File: src/rtl/bcd_serial_addsub_pkg.sv
// Shared types and helpers for the serial packed-BCD add/subtract datapath.
package bcd_pkg;

  localparam int DIGIT_W = 4;
  localparam logic [3:0] BCD_MAX = 4'd9;

  typedef logic [3:0] bcd_digit_t;

  typedef enum logic [1:0] {
    IDLE = 2'd0,
    RUN  = 2'd1,
    FIN  = 2'd2
  } bcd_seq_state_t;

  function automatic logic is_bcd(input bcd_digit_t d);
    return (d <= BCD_MAX);
  endfunction

endpackage

File: src/rtl/bcd_serial_addsub_if.sv
// Request/response bundle between a sequencer and the serial BCD add/subtract unit.
interface bcd_serial_addsub_if #(
  parameter int DIGITS = 4
) ();
  import bcd_pkg::*;

  logic                        start;
  logic                        sub;
  logic                        carry_in;
  logic [DIGIT_W*DIGITS-1:0]   a;
  logic [DIGIT_W*DIGITS-1:0]   b;
  logic                        busy;
  logic                        done;
  logic [DIGIT_W*DIGITS-1:0]   result;
  logic                        carry_out;
  logic                        error;

  modport master (
    output start, sub, carry_in, a, b,
    input  busy, done, result, carry_out, error
  );

  modport slave (
    input  start, sub, carry_in, a, b,
    output busy, done, result, carry_out, error
  );

endinterface

File: src/rtl/bcd_serial_addsub_digit.sv
// One decimal digit of add/subtract: nine's-complement select on b, then +6 decimal correction.
module bcd_digit_addsub
  import bcd_pkg::*;
(
  input  bcd_digit_t a,
  input  bcd_digit_t b,
  input  logic       sub,
  input  logic       cin,
  output bcd_digit_t digit,
  output logic       cout
);

  bcd_digit_t bEff;
  logic [4:0] rawSum;

  // Raw binary digit sum (max 19) folded back into a single BCD digit plus decimal carry
  always_comb begin
    bEff   = sub ? (BCD_MAX - b) : b;
    rawSum = {1'b0, a} + {1'b0, bEff} + {4'b0000, cin};
    if (rawSum > {1'b0, BCD_MAX}) begin
      digit = rawSum[3:0] + 4'd6;
      cout  = 1'b1;
    end else begin
      digit = rawSum[3:0];
      cout  = 1'b0;
    end
  end

endmodule

File: src/rtl/bcd_serial_addsub.sv
// Multi-digit packed-BCD adder/subtractor, one digit per clock LSD first, with start/busy/done handshake.
module bcd_serial_addsub
  import bcd_pkg::*;
#(
  parameter int DIGITS = 4
) (
  input  logic               clk,
  input  logic               reset,
  bcd_serial_addsub_if.slave bus
);

  localparam int W    = DIGIT_W * DIGITS;
  localparam int IDXW = $clog2(DIGITS + 1);
  localparam logic [IDXW-1:0] LAST_IDX = IDXW'(DIGITS - 1);

  bcd_seq_state_t  state;
  logic [IDXW-1:0] idx;
  logic [W-1:0]    opA;
  logic [W-1:0]    opB;
  logic            subR;
  logic            carry;
  logic [W-1:0]    resultR;
  logic            carryOutR;
  logic            errorR;
  logic            busyR;
  logic            doneR;
  logic            anyInvalid;
  bcd_digit_t      digitSum;
  logic            digitCarry;

  // Flag any non-BCD nibble in either live operand
  always_comb begin
    anyInvalid = 1'b0;
    for (int i = 0; i < DIGITS; i++) begin
      anyInvalid = anyInvalid
                 | ~is_bcd(bus.a[i*DIGIT_W +: DIGIT_W])
                 | ~is_bcd(bus.b[i*DIGIT_W +: DIGIT_W]);
    end
  end

  // Operands shift right each RUN cycle, so the active digit is always the low nibble
  bcd_digit_addsub uDigit (
    .a     (opA[DIGIT_W-1:0]),
    .b     (opB[DIGIT_W-1:0]),
    .sub   (subR),
    .cin   (carry),
    .digit (digitSum),
    .cout  (digitCarry)
  );

  // Sequencer FSM with all handshake and result outputs registered
  always_ff @(posedge clk) begin
    if (reset) begin
      state     <= IDLE;
      idx       <= '0;
      opA       <= '0;
      opB       <= '0;
      subR      <= 1'b0;
      carry     <= 1'b0;
      resultR   <= '0;
      carryOutR <= 1'b0;
      errorR    <= 1'b0;
      busyR     <= 1'b0;
      doneR     <= 1'b0;
    end else begin
      doneR <= 1'b0;
      case (state)
        IDLE: begin
          if (bus.start) begin
            opA       <= bus.a;
            opB       <= bus.b;
            subR      <= bus.sub;
            // Subtract runs as a + nines(b) + ~borrow, so the borrow-in is inverted here
            carry     <= bus.sub ? ~bus.carry_in : bus.carry_in;
            idx       <= '0;
            resultR   <= '0;
            carryOutR <= 1'b0;
            errorR    <= anyInvalid;
            busyR     <= ~anyInvalid;
            state     <= anyInvalid ? FIN : RUN;
          end else begin
            state <= IDLE;
          end
        end
        RUN: begin
          resultR[int'(idx)*DIGIT_W +: DIGIT_W] <= digitSum;
          carry <= digitCarry;
          opA   <= opA >> DIGIT_W;
          opB   <= opB >> DIGIT_W;
          idx   <= idx + IDXW'(1);
          if (idx == LAST_IDX) begin
            busyR <= 1'b0;
            state <= FIN;
          end else begin
            state <= RUN;
          end
        end
        FIN: begin
          doneR     <= 1'b1;
          carryOutR <= errorR ? 1'b0 : (subR ? ~carry : carry);
          state     <= IDLE;
        end
        default: begin
          busyR <= 1'b0;
          state <= IDLE;
        end
      endcase
    end
  end

  assign bus.busy      = busyR;
  assign bus.done      = doneR;
  assign bus.result    = resultR;
  assign bus.carry_out = carryOutR;
  assign bus.error     = errorR;

endmodule

File: src/flat_wrapper.sv
// flat-port wrapper written by rule: the top's interface ports become plain ports
module bcd_serial_addsub_flat import bcd_pkg::*;
#(
  parameter int DIGITS = 4
)
  (clk, reset, bus_start, bus_sub, bus_carry_in, bus_a, bus_b, bus_busy, bus_done, bus_result, bus_carry_out, bus_error);
  bcd_serial_addsub_if #(.DIGITS(DIGITS)) bus_i ();
  input  logic clk;
  input  logic reset;
  input wire logic [$bits(bus_i.start)-1:0] bus_start;
  input wire logic [$bits(bus_i.sub)-1:0] bus_sub;
  input wire logic [$bits(bus_i.carry_in)-1:0] bus_carry_in;
  input wire logic [$bits(bus_i.a)-1:0] bus_a;
  input wire logic [$bits(bus_i.b)-1:0] bus_b;
  output wire logic [$bits(bus_i.busy)-1:0] bus_busy;
  output wire logic [$bits(bus_i.done)-1:0] bus_done;
  output wire logic [$bits(bus_i.result)-1:0] bus_result;
  output wire logic [$bits(bus_i.carry_out)-1:0] bus_carry_out;
  output wire logic [$bits(bus_i.error)-1:0] bus_error;
  assign bus_i.start = bus_start;
  assign bus_i.sub = bus_sub;
  assign bus_i.carry_in = bus_carry_in;
  assign bus_i.a = bus_a;
  assign bus_i.b = bus_b;
  assign bus_busy = bus_i.busy;
  assign bus_done = bus_i.done;
  assign bus_result = bus_i.result;
  assign bus_carry_out = bus_i.carry_out;
  assign bus_error = bus_i.error;
  bcd_serial_addsub #(.DIGITS(DIGITS)) u_core (.clk(clk), .reset(reset), .bus(bus_i));
endmodule
File: config.mk
export PLATFORM = asap7
export DESIGN_NAME = bcd_serial_addsub_flat
export DESIGN_NICKNAME = d
export VERILOG_FILES = /design/src/rtl/bcd_serial_addsub_pkg.sv /design/src/rtl/bcd_serial_addsub_if.sv /design/src/rtl/bcd_serial_addsub_digit.sv /design/src/rtl/bcd_serial_addsub.sv /design/src/flat_wrapper.sv
export SDC_FILE = /design/constraint.sdc
export NUM_CORES = 1
export LEC_CHECK = 0
export ABC_AREA = 1
export BUFFER_PORTS_ARGS = -buffer_cell BUFx2_ASAP7_75t_R
export CAP_MARGIN = 10
export CORE_ASPECT_RATIO = 0.6
export CORE_UTILIZATION = 58
export CORNER = TC
export DETAILED_ROUTE_END_ITERATION = 16
export PLACE_DENSITY_LB_ADDON = 0.15
export SYNTH_ARGS = -nofsm -noshare
export SYNTH_HDL_FRONTEND = slang
export SYNTH_HIERARCHICAL = 1
export SYNTH_MINIMUM_KEEP_SIZE = 0
export SYNTH_SLANG_ARGS = --single-unit
File: constraint.sdc
# times in ps, capacitances in fF
create_clock -name clk -period 490 [get_ports clk]
set_clock_uncertainty 5 [all_clocks]
set_input_delay 0 -clock clk [delete_from_list [all_inputs] [get_ports clk]]
set_output_delay 0 -clock clk [all_outputs]
set_load 10 [all_outputs]
==> results of run 1 <==
[per-stage QoR]
step / util / setup WS, ps / instance area [sq um] / power, mW / instances
2_1_floorplan: - / 41.9 / 50.1 / 0.237 / 403
3_3_place_gp: 0.634 / 48.1 / 53.1 / 0.244 / 491
3_5_place_dp: 0.634 / 38.0 / 53.1 / 0.245 / 491
4_1_cts: 0.712 / 33.8 / 59.7 / 0.354 / 575
5_1_grt: 0.712 / 7.88 / 59.7 / 0.364 / 575
6_report: 0.712 / 31.6 / 59.7 / 0.354 / 575
[placed cells by master (no fill, tap or decap), types with 2 or more instances in the layout]
master | Yosys | routed
XNOR2x2_ASAP7_75t_R | 2 | 2
NOR2x1_ASAP7_75t_R | 18 | 18
INVx3_ASAP7_75t_R | 2 | 3
INVx1_ASAP7_75t_R | 64 | 64
BUFx4f_ASAP7_75t_R | 0 | 2
DFFHQNx1_ASAP7_75t_R | 59 | 59
AND2x2_ASAP7_75t_R | 9 | 9
NAND3x1_ASAP7_75t_R | 5 | 5
BUFx4_ASAP7_75t_R | 0 | 9
BUFx2_ASAP7_75t_R | 8 | 127
AO21x1_ASAP7_75t_R | 28 | 28
NAND2x1_ASAP7_75t_R | 34 | 34
AOI21x1_ASAP7_75t_R | 44 | 44
OAI21x1_ASAP7_75t_R | 27 | 27
FAx1_ASAP7_75t_R | 3 | 3
AO22x1_ASAP7_75t_R | 7 | 7
AO22x2_ASAP7_75t_R | 2 | 2
XOR2x2_ASAP7_75t_R | 3 | 3
AND2x4_ASAP7_75t_R | 2 | 2
INVx2_ASAP7_75t_R | 2 | 2
AND3x1_ASAP7_75t_R | 8 | 8
AOI211x1_ASAP7_75t_R | 2 | 2
OA21x2_ASAP7_75t_R | 38 | 38
OR3x1_ASAP7_75t_R | 13 | 13
BUFx3_ASAP7_75t_R | 5 | 2
[worst min-delay path by stage]
stage                         start  slack, ps                   end
after CTS                 bus_start        0.6  u_core/bus.carry_out
after floorplan             bus_sub          6           u_core/subR
after global placement      bus_sub         26           u_core/subR
final                     bus_start          2  u_core/bus.carry_out
after global routing      bus_start        0.6  u_core/bus.carry_out
after detailed placement    bus_sub         26           u_core/subR
[power by group through the flow]
stage / clock network, mW / logic (mW) / registers (mW)
after detailed placement: 0 / 0.0843 / 0.161
after global routing: 0.109 / 0.0990 / 0.156
after global placement: 0 / 0.0838 / 0.161
after floorplan: 0 / 0.0767 / 0.160
after CTS: 0.105 / 0.0938 / 0.155
final: 0.104 / 0.0941 / 0.155
[per-layer routing]
layer / track usage / vias up / wire length (um)
M6: 0 / 0 / 0
M3: 0.171 / 221 / 426
M1: - / 1540 / -
M5: 0.0318 / 0 / 37
M7: 0 / - / 0
M4: 0.0427 / 46 / 114
M2: 0.224 / 1969 / 378
[kinds of logic (layout without fill, tap and decap cells)]
group	Yosys count	in the layout
AO/OA/AOI/OAI	151	151
XOR/XNOR	5	5
AND/OR/NAND/NOR	92	92
flip-flops	59	59
buffers and inverters	92	212
adder cells (fa/ha/maj)	4	4
[registers in the layout (all words and copies together), names as in the netlist]
| name | flops |
|---|---|
| u_core/bus.busy | 1 |
| u_core/bus.carry_out | 1 |
| u_core/bus.done | 1 |
| u_core/bus.error | 1 |
| u_core/bus.result | 16 |
| u_core/carry | 1 |
| u_core/idx | 3 |
| u_core/opA | 16 |
| u_core/opB | 16 |
| u_core/state | 2 |
| u_core/subR | 1 |
[cell type report]
class | instances | area [sq um] | share of cell area
Multi-Input combinational cell | 252 | 26.8 | 0.449
Sequential cell | 59 | 17.2 | 0.288
Timing Repair Buffer | 128 | 9.43 | 0.158
Inverter | 69 | 3.15 | 0.0528
Tap cell | 52 | 1.52 | 0.0254
Clock buffer | 14 | 1.50 | 0.0252
Clock inverter | 1 | 0.0729 | 0.00122
[worst max-delay path, delay by kind of cell, from the launching register on]
kind                     cells  cell delay [ps]
XOR/XNOR                     1               31
buffers and inverters        4              101
AND/OR/NAND/NOR              2               57
AO/OA/AOI/OAI                3               48
flip-flops                   1               56
adder cells (fa/ha/maj)      3              141
==> parameters.txt, run 1 <==
Parameter                              Value

Route
  Detailed-routing iteration count for the pre-antenna-repair pass    4
  Remaining antenna violation count    0
  Routed Wire Length    956 um
  Routed vias/inst    6.57
  Average wire per cell in the routed design    1.66 um
  DR iter-0 viols    35
  Post-route DRC violation count    0
  Via count of the routed design    3776

Synth
  Area share of the largest cell type after synthesis    0.343
  Ys Warns    34
  Ranking of synthesized cells by area    DFFHQNx1_ASAP7_75t_R 34%, AOI21x1_ASAP7_75t_R 10%, OA21x2_ASAP7_75t_R 7.7%
  Leading cell type by number of instances after synthesis    INVx1_ASAP7_75t_R
  Share of flip-flops with an asynchronous set or reset after synthesis    0
  Average cell area after synthesis    0.124 sq um
  Gate Count Post-Synth    403
  Summed instance area of the synthesized netlist    50.1 sq um
  Number of synthesized register bits    59
  Share of synthesized area occupied by flip-flops and latches    0.343
  Most used DFF post-synth    DFFHQNx1_ASAP7_75t_R
  Compound-Gate Fraction of Synth Area    0.331
  Number of nets in the synthesized netlist    443
  Largest family of logic cells by synthesized area    compound AO/OA/AOI/OAI gates
  Synth unique cells    33
  Commonest cells in the synthesized netlist    64 x INVx1_ASAP7_75t_R, 59 x DFFHQNx1_ASAP7_75t_R, 44 x AOI21x1_ASAP7_75t_R, 38 x OA21x2_ASAP7_75t_R, 34 x NAND2x1_ASAP7_75t_R
  Post-synthesis adder-cell area fraction    0.0148
  Dominant cell type by area after synthesis    DFFHQNx1_ASAP7_75t_R
  XOR/XNOR Fraction of Synth Area    0.0160
  Simple-gate area share of the yosys netlist    0.173

Power
  Power per cell area    5920 nW/um^2
  Static Leakage    49.8 nW
  P_sw    108 uW
  Worst IR Drop VDD    1.65 mV
  Cell-internal power    246 uW
  Combinational power share    0.266
  Part of the total power dissipated in sequential elements    0.440
  Clk network pwr share    0.294
  Sw Share    0.305

Floorplanning
  Number of ports placed on the die boundary    57
  DIE WIDTH    14.0 um
  Die outline area    129 sq um
  Starting density of the core    0.598
  Area of the placeable core    83.8 sq um
  Number of placement rows    26
  Die span in y    9.20 um

Clock network
  Total of hold buffers inserted after clock tree synthesis    69
  Worst skew pair latency    61 ps
  Number of buffers inserted to repair setup after CTS    0
  Clock-pin slew reported for the worst setup and hold paths after clock tree synthesis    20 ps
  Largest buffer count on any clock path    2
  Number of sinks on the clock net    59
  H-tree lvl count    3
  Num CTS Buffers    9
  CTS resizes    0
  TritonCTS clock tree    built
  Root buf cell    BUFx4_ASAP7_75t_R

Critical path
  CP cell instances    INVx1, XOR2x2, FAx1, INVx1, MAJx2, AOI21x1, FAx1, INVx1, NOR2x1, AOI21x1, INVx1, OR3x1, AOI21x1
  CP dominant cell by count    INVx1_ASAP7_75t_R
  Worst-case reg-to-reg path depth    13
  Slowest-stage cell, CP    FAx1_ASAP7_75t_R
  Critical path endpoint    u_core/bus.result[11]
  Worst path arrival time    496 ps
  Reg-to-reg critical path startpoint    u_core/subR
  Crit Reg-Reg Endpoint    u_core/bus.result[11]
  Critical path required time    528 ps
  Sort of element at the end of the critical path    register
  CP max stage delay    90 ps
  Worst setup startpoint    u_core/subR
  Kind of start point of the critical path    register
  Setup Crit Path Kind    register to register
  CP max FO    4
  Internal reg-to-reg setup slack    32 ps

Worst hold path
  Worst hold path depth    6
  Class of the tightest hold or removal check    primary input to register

STA
  Maximum clock frequency    2180 MHz
  Tmin final    458 ps
  Final hold violations    0
  Tightest Pin Transition    202 ps
  Summed negative setup slack over all endpoints    0 ps
  Normalized max-slew margin    0.369
  Hold_ws    1.76 ps
  Endpoints failing setup    0
  Final period utilization    0.935
  Count of pins over their slew limit    0
  RSZ-0062 raised after global routing    no

Global route
  Wire length of the first global-routing pass    1580 um
  Total GRT Usage    0.0956
  Vias in the first global route    3542
  Overall overflow remaining after global route    0
  Pin count of the biggest net entering global routing    40

Status
  Run status    completed

Placed design
  Global placement routability congestion    0.563
  Buffers added on ports    56
  DPL Wire Length    656 um

Finish
  Antenna diode count    0
  # fillers    444
  Layout net count    559
  Ratio of cells with drive above 1 in the final layout    0.398
  P&R area growth vs syn    19.1%

Run
  Total of max-cap violations    0
Power figures use the tool's default switching activity.
==> run 2: changes to the inputs <==
--- a/config.mk
+++ b/config.mk
@@ -13,8 +13,7 @@
 export CORNER = TC
 export DETAILED_ROUTE_END_ITERATION = 16
 export PLACE_DENSITY_LB_ADDON = 0.15
+export SKIP_LAST_GASP = 1
 export SYNTH_ARGS = -nofsm -noshare
 export SYNTH_HDL_FRONTEND = slang
-export SYNTH_HIERARCHICAL = 1
-export SYNTH_MINIMUM_KEEP_SIZE = 0
 export SYNTH_SLANG_ARGS = --single-unit
==> parameters.txt, run 2 <==
Parameter                              Value

Placed design
  DPL Wire Length    722 um (+10%)
  Buffers added on ports    56 (unchanged)
  Setup Slack @ Placement    61.4 ps (+23.4 ps)
  Global placement routability congestion    0.551 (-2.1%)
  Dpl cells    468 (-4.7%)

Synth
  Share of synthesized area occupied by flip-flops and latches    0.358 (+0.0143)
  Ranking of synthesized cells by area    DFFHQNx1_ASAP7_75t_R 36%, AO21x1_ASAP7_75t_R 6.0%, OAI21x1_ASAP7_75t_R 5.6%
  Synth unique cells    33 (unchanged)
  Most used DFF post-synth    DFFHQNx1_ASAP7_75t_R
  Gate Count Post-Synth    382 (-5.2%)
  Commonest cells in the synthesized netlist    59 x DFFHQNx1_ASAP7_75t_R, 50 x INVx1_ASAP7_75t_R, 33 x AO21x1_ASAP7_75t_R, 29 x NAND2x1_ASAP7_75t_R, 23 x OAI21x1_ASAP7_75t_R
  Number of nets in the synthesized netlist    422 (-4.7%)
  Number of synthesized register bits    59 (unchanged)
  Summed instance area of the synthesized netlist    48.1 sq um (-4.0%)
  Dominant cell type by area after synthesis    DFFHQNx1_ASAP7_75t_R
  Ys Warns    1 (-97%)
  Area share of the largest cell type after synthesis    0.358 (+0.0143)
  Share of flip-flops with an asynchronous set or reset after synthesis    0 (unchanged)
  Average cell area after synthesis    0.126 sq um (+1.3%)
  Leading cell type by number of instances after synthesis    DFFHQNx1_ASAP7_75t_R

Critical path
  Worst path buffer plus inverter count    1 (-3)
  Sort of element at the end of the critical path    register
  Setup Crit Path Kind    register to register
  CP max FO    4 (unchanged)
  CP max stage delay    75 ps (-15 ps)
  Worst setup startpoint    u_core.opB[0]
  CP cell instances    XNOR2x2, FAx1, MAJx3, AO21x1, FAx1, INVx1, AOI21x1, NOR2x2, OAI21x1, AOI21x1
  Worst-case reg-to-reg path depth    10 (-3)
  Worst path arrival time    473 ps (-23 ps)
  Slowest-stage cell, CP    FAx1_ASAP7_75t_R
  Crit Reg-Reg Endpoint    u_core.bus.result[6]
  Internal reg-to-reg setup slack    58 ps (+26 ps)
  Family of cells with the greatest summed delay on the critical path    adder cells
  Critical path required time    531 ps (+3 ps)
  Kind of start point of the critical path    register
  Reg-to-reg critical path startpoint    u_core.opB[0]

STA
  Final period utilization    0.881 (-0.0539)
  Endpoints failing setup    0 (unchanged)
  Maximum clock frequency    2320 MHz (+6.1%)
  Count of pins over their slew limit    0 (unchanged)
  Normalized max-slew margin    0.245 (-0.123)
  Tmin final    432 ps (-26.4 ps)
  Tightest Pin Transition    241 ps (+39.5 ps)
  Worst Setup Slack, final    58.1 ps (+26.4 ps)
  RSZ-0062 raised after global routing    no
  Summed negative setup slack over all endpoints    0 ps (unchanged)
  Final hold violations    0 (unchanged)

Route
  Routed Wire Length    993 um (+3.9%)
  Post-route DRC violation count    0 (unchanged)
  Detailed-routing iteration count for the pre-antenna-repair pass    4 (unchanged)
  Routed vias/inst    6.97 (+6.1%)
  Average wire per cell in the routed design    1.85 um (+11%)
  Remaining antenna violation count    0 (unchanged)
  DR iter-0 viols    50 (+43%)
  Via count of the routed design    3736 (-1.1%)

Clock network
  Worst skew pair latency    62 ps (about the same)
  Number of buffers inserted to repair setup after CTS    0 (unchanged)
  Root buf cell    BUFx4_ASAP7_75t_R
  Largest buffer count on any clock path    2 (unchanged)
  TritonCTS clock tree    built
  Number of sinks on the clock net    59 (unchanged)
  H-tree lvl count    3 (unchanged)
  Num CTS Buffers    9 (unchanged)
  Clock-pin slew reported for the worst setup and hold paths after clock tree synthesis    20 ps (about the same)

Finish
  Most common cell after layout, fill and taps aside    BUFx2_ASAP7_75t_R
  Antenna diode count    0 (unchanged)
  Sequential cell area    17.2 sq um (unchanged)
  P&R area growth vs syn    20.5%
  Commonest non-fill, non-tap cells in the layout    108 x BUFx2_ASAP7_75t_R, 59 x DFFHQNx1_ASAP7_75t_R, 50 x INVx1_ASAP7_75t_R
  Multi-input gate area in the final layout    26.2 sq um (-2.4%)
  # fillers    390 (-12%)
  Layout net count    521 (-6.8%)
  Ratio of cells with drive above 1 in the final layout    0.414 (+0.0159)
  Finished Layout Cells    536 (-6.8%)
  Post-layout utilization of the core    0.733 (+0.0204)

Global route
  M2 track utilization from global routing    0.251 (+0.0271)
  Wire length of the first global-routing pass    1600 um (+1.3%)
  Pin count of the biggest net entering global routing    37 (-7.5%)
  Most used routing layer in global routing    M2
  Vias in the first global route    3415 (-3.6%)
  M3 routing resource usage after global routing    0.177 (+0.00604)
  Total GRT Usage    0.103 (+0.00765)
  M4 capacity usage during global routing    0.0458 (+0.00309)
  Overall overflow remaining after global route    0 (unchanged)

Worst hold path
  Worst hold path depth    5 (-1)
  Hold_sp    bus_carry_in
  Endpoint, Worst Hold    u_core.carry
  Class of the tightest hold or removal check    primary input to register

Run
  Total of max-cap violations    0 (unchanged)

Floorplanning
  Number of placement rows    25 (-3.8%)
  Die outline area    125 sq um (-3.3%)
  DIE WIDTH    13.8 um (-1.7%)
  Die span in y    9.06 um (-1.6%)
  Number of ports placed on the die boundary    57 (unchanged)
  Area of the placeable core    79.1 sq um (-5.6%)
  Starting density of the core    0.608 (+0.0101)

Power
  Worst IR Drop VDD    1.87 mV (+14%)
  Total power draw    401 uW (+13%)
  Static Leakage    49.7 nW (about the same)
  Power per cell area    6920 nW/um^2 (+17%)

Status
  Run status    completed
==> run 2: routing by layer <==
layer | vias up | wire [um]
M3 | 261 | 422
M5 | 0 | 32
M7 | - | 0
M4 | 43 | 120
M6 | 0 | 0
M1 | 1456 | -
M2 | 1976 | 418
==> run 2: logic make-up after synthesis <==
kind of cell,share of synthesized area
buffers and inverters,0.0985
AOI/OAI and AO/OA,0.287
xor gates and xnor gates,0.0206
DFF,0.358
adders and majority gates,0.0158
and+or+nand+nor,0.220
==> run 2: metrics by stage <==
step	hold slack [ps]	area, sq um
finish	1.66	58.0
global route	0.592	58.0
CTS	0.825	58.0
detailed placement	27.7	52.0
global placement	26.6	52.0
floorplan	5.84	48.1
==> run 2: area by class of cell <==
cell class	instances	share of cell area
Multi-Input combinational cell	243	0.451
Sequential cell	59	0.297
Timing Repair Buffer	113	0.144
Inverter	55	0.0445
Clock buffer	15	0.0365
Tap cell	50	0.0252
Clock inverter	1	0.00126
==> run 2: worst max-delay path by stage <==
stage / to / slack [ps] / cells past startpoint
6_report: u_core.bus.result[6] / 58 / 10
5_1_grt: u_core.bus.result[14] / 40 / 10
4_1_cts: u_core.bus.result[14] / 60 / 10
3_5_place_dp: u_core.bus.result[14] / 61 / 10
3_3_place_gp: u_core.bus.result[14] / 72 / 10
2_1_floorplan: u_core.bus.result[1] / 74 / 11
==> run 2: worst register-to-register path: cells and delay by family (launching register included) <==
family,cells,stage delay (ps)
adder cells (fa/ha/maj),3,157
AND/OR/NAND/NOR,1,27
XOR/XNOR,1,41
buffers and inverters,1,40
AO/OA/AOI/OAI,4,87
flip-flops,1,61
==> run 2: what timing repair did <==
| item | CTS | global route |
|---|---|---|
| hold buffers | 52 | 0 |
| endpoints found under the hold margin | 48 | 0 |
| gates resized for setup | 0 | 0 |
==> run 2: report_power, final <==
part           internal [mW]  switching (mW)  total, mW  leakage (nW)
Sequential             0.153         0.00711      0.160          13.2
Clock                 0.0820          0.0539      0.136          2.89
Combinational         0.0421          0.0633      0.105          33.6
Total                  0.277           0.124      0.401          49.7
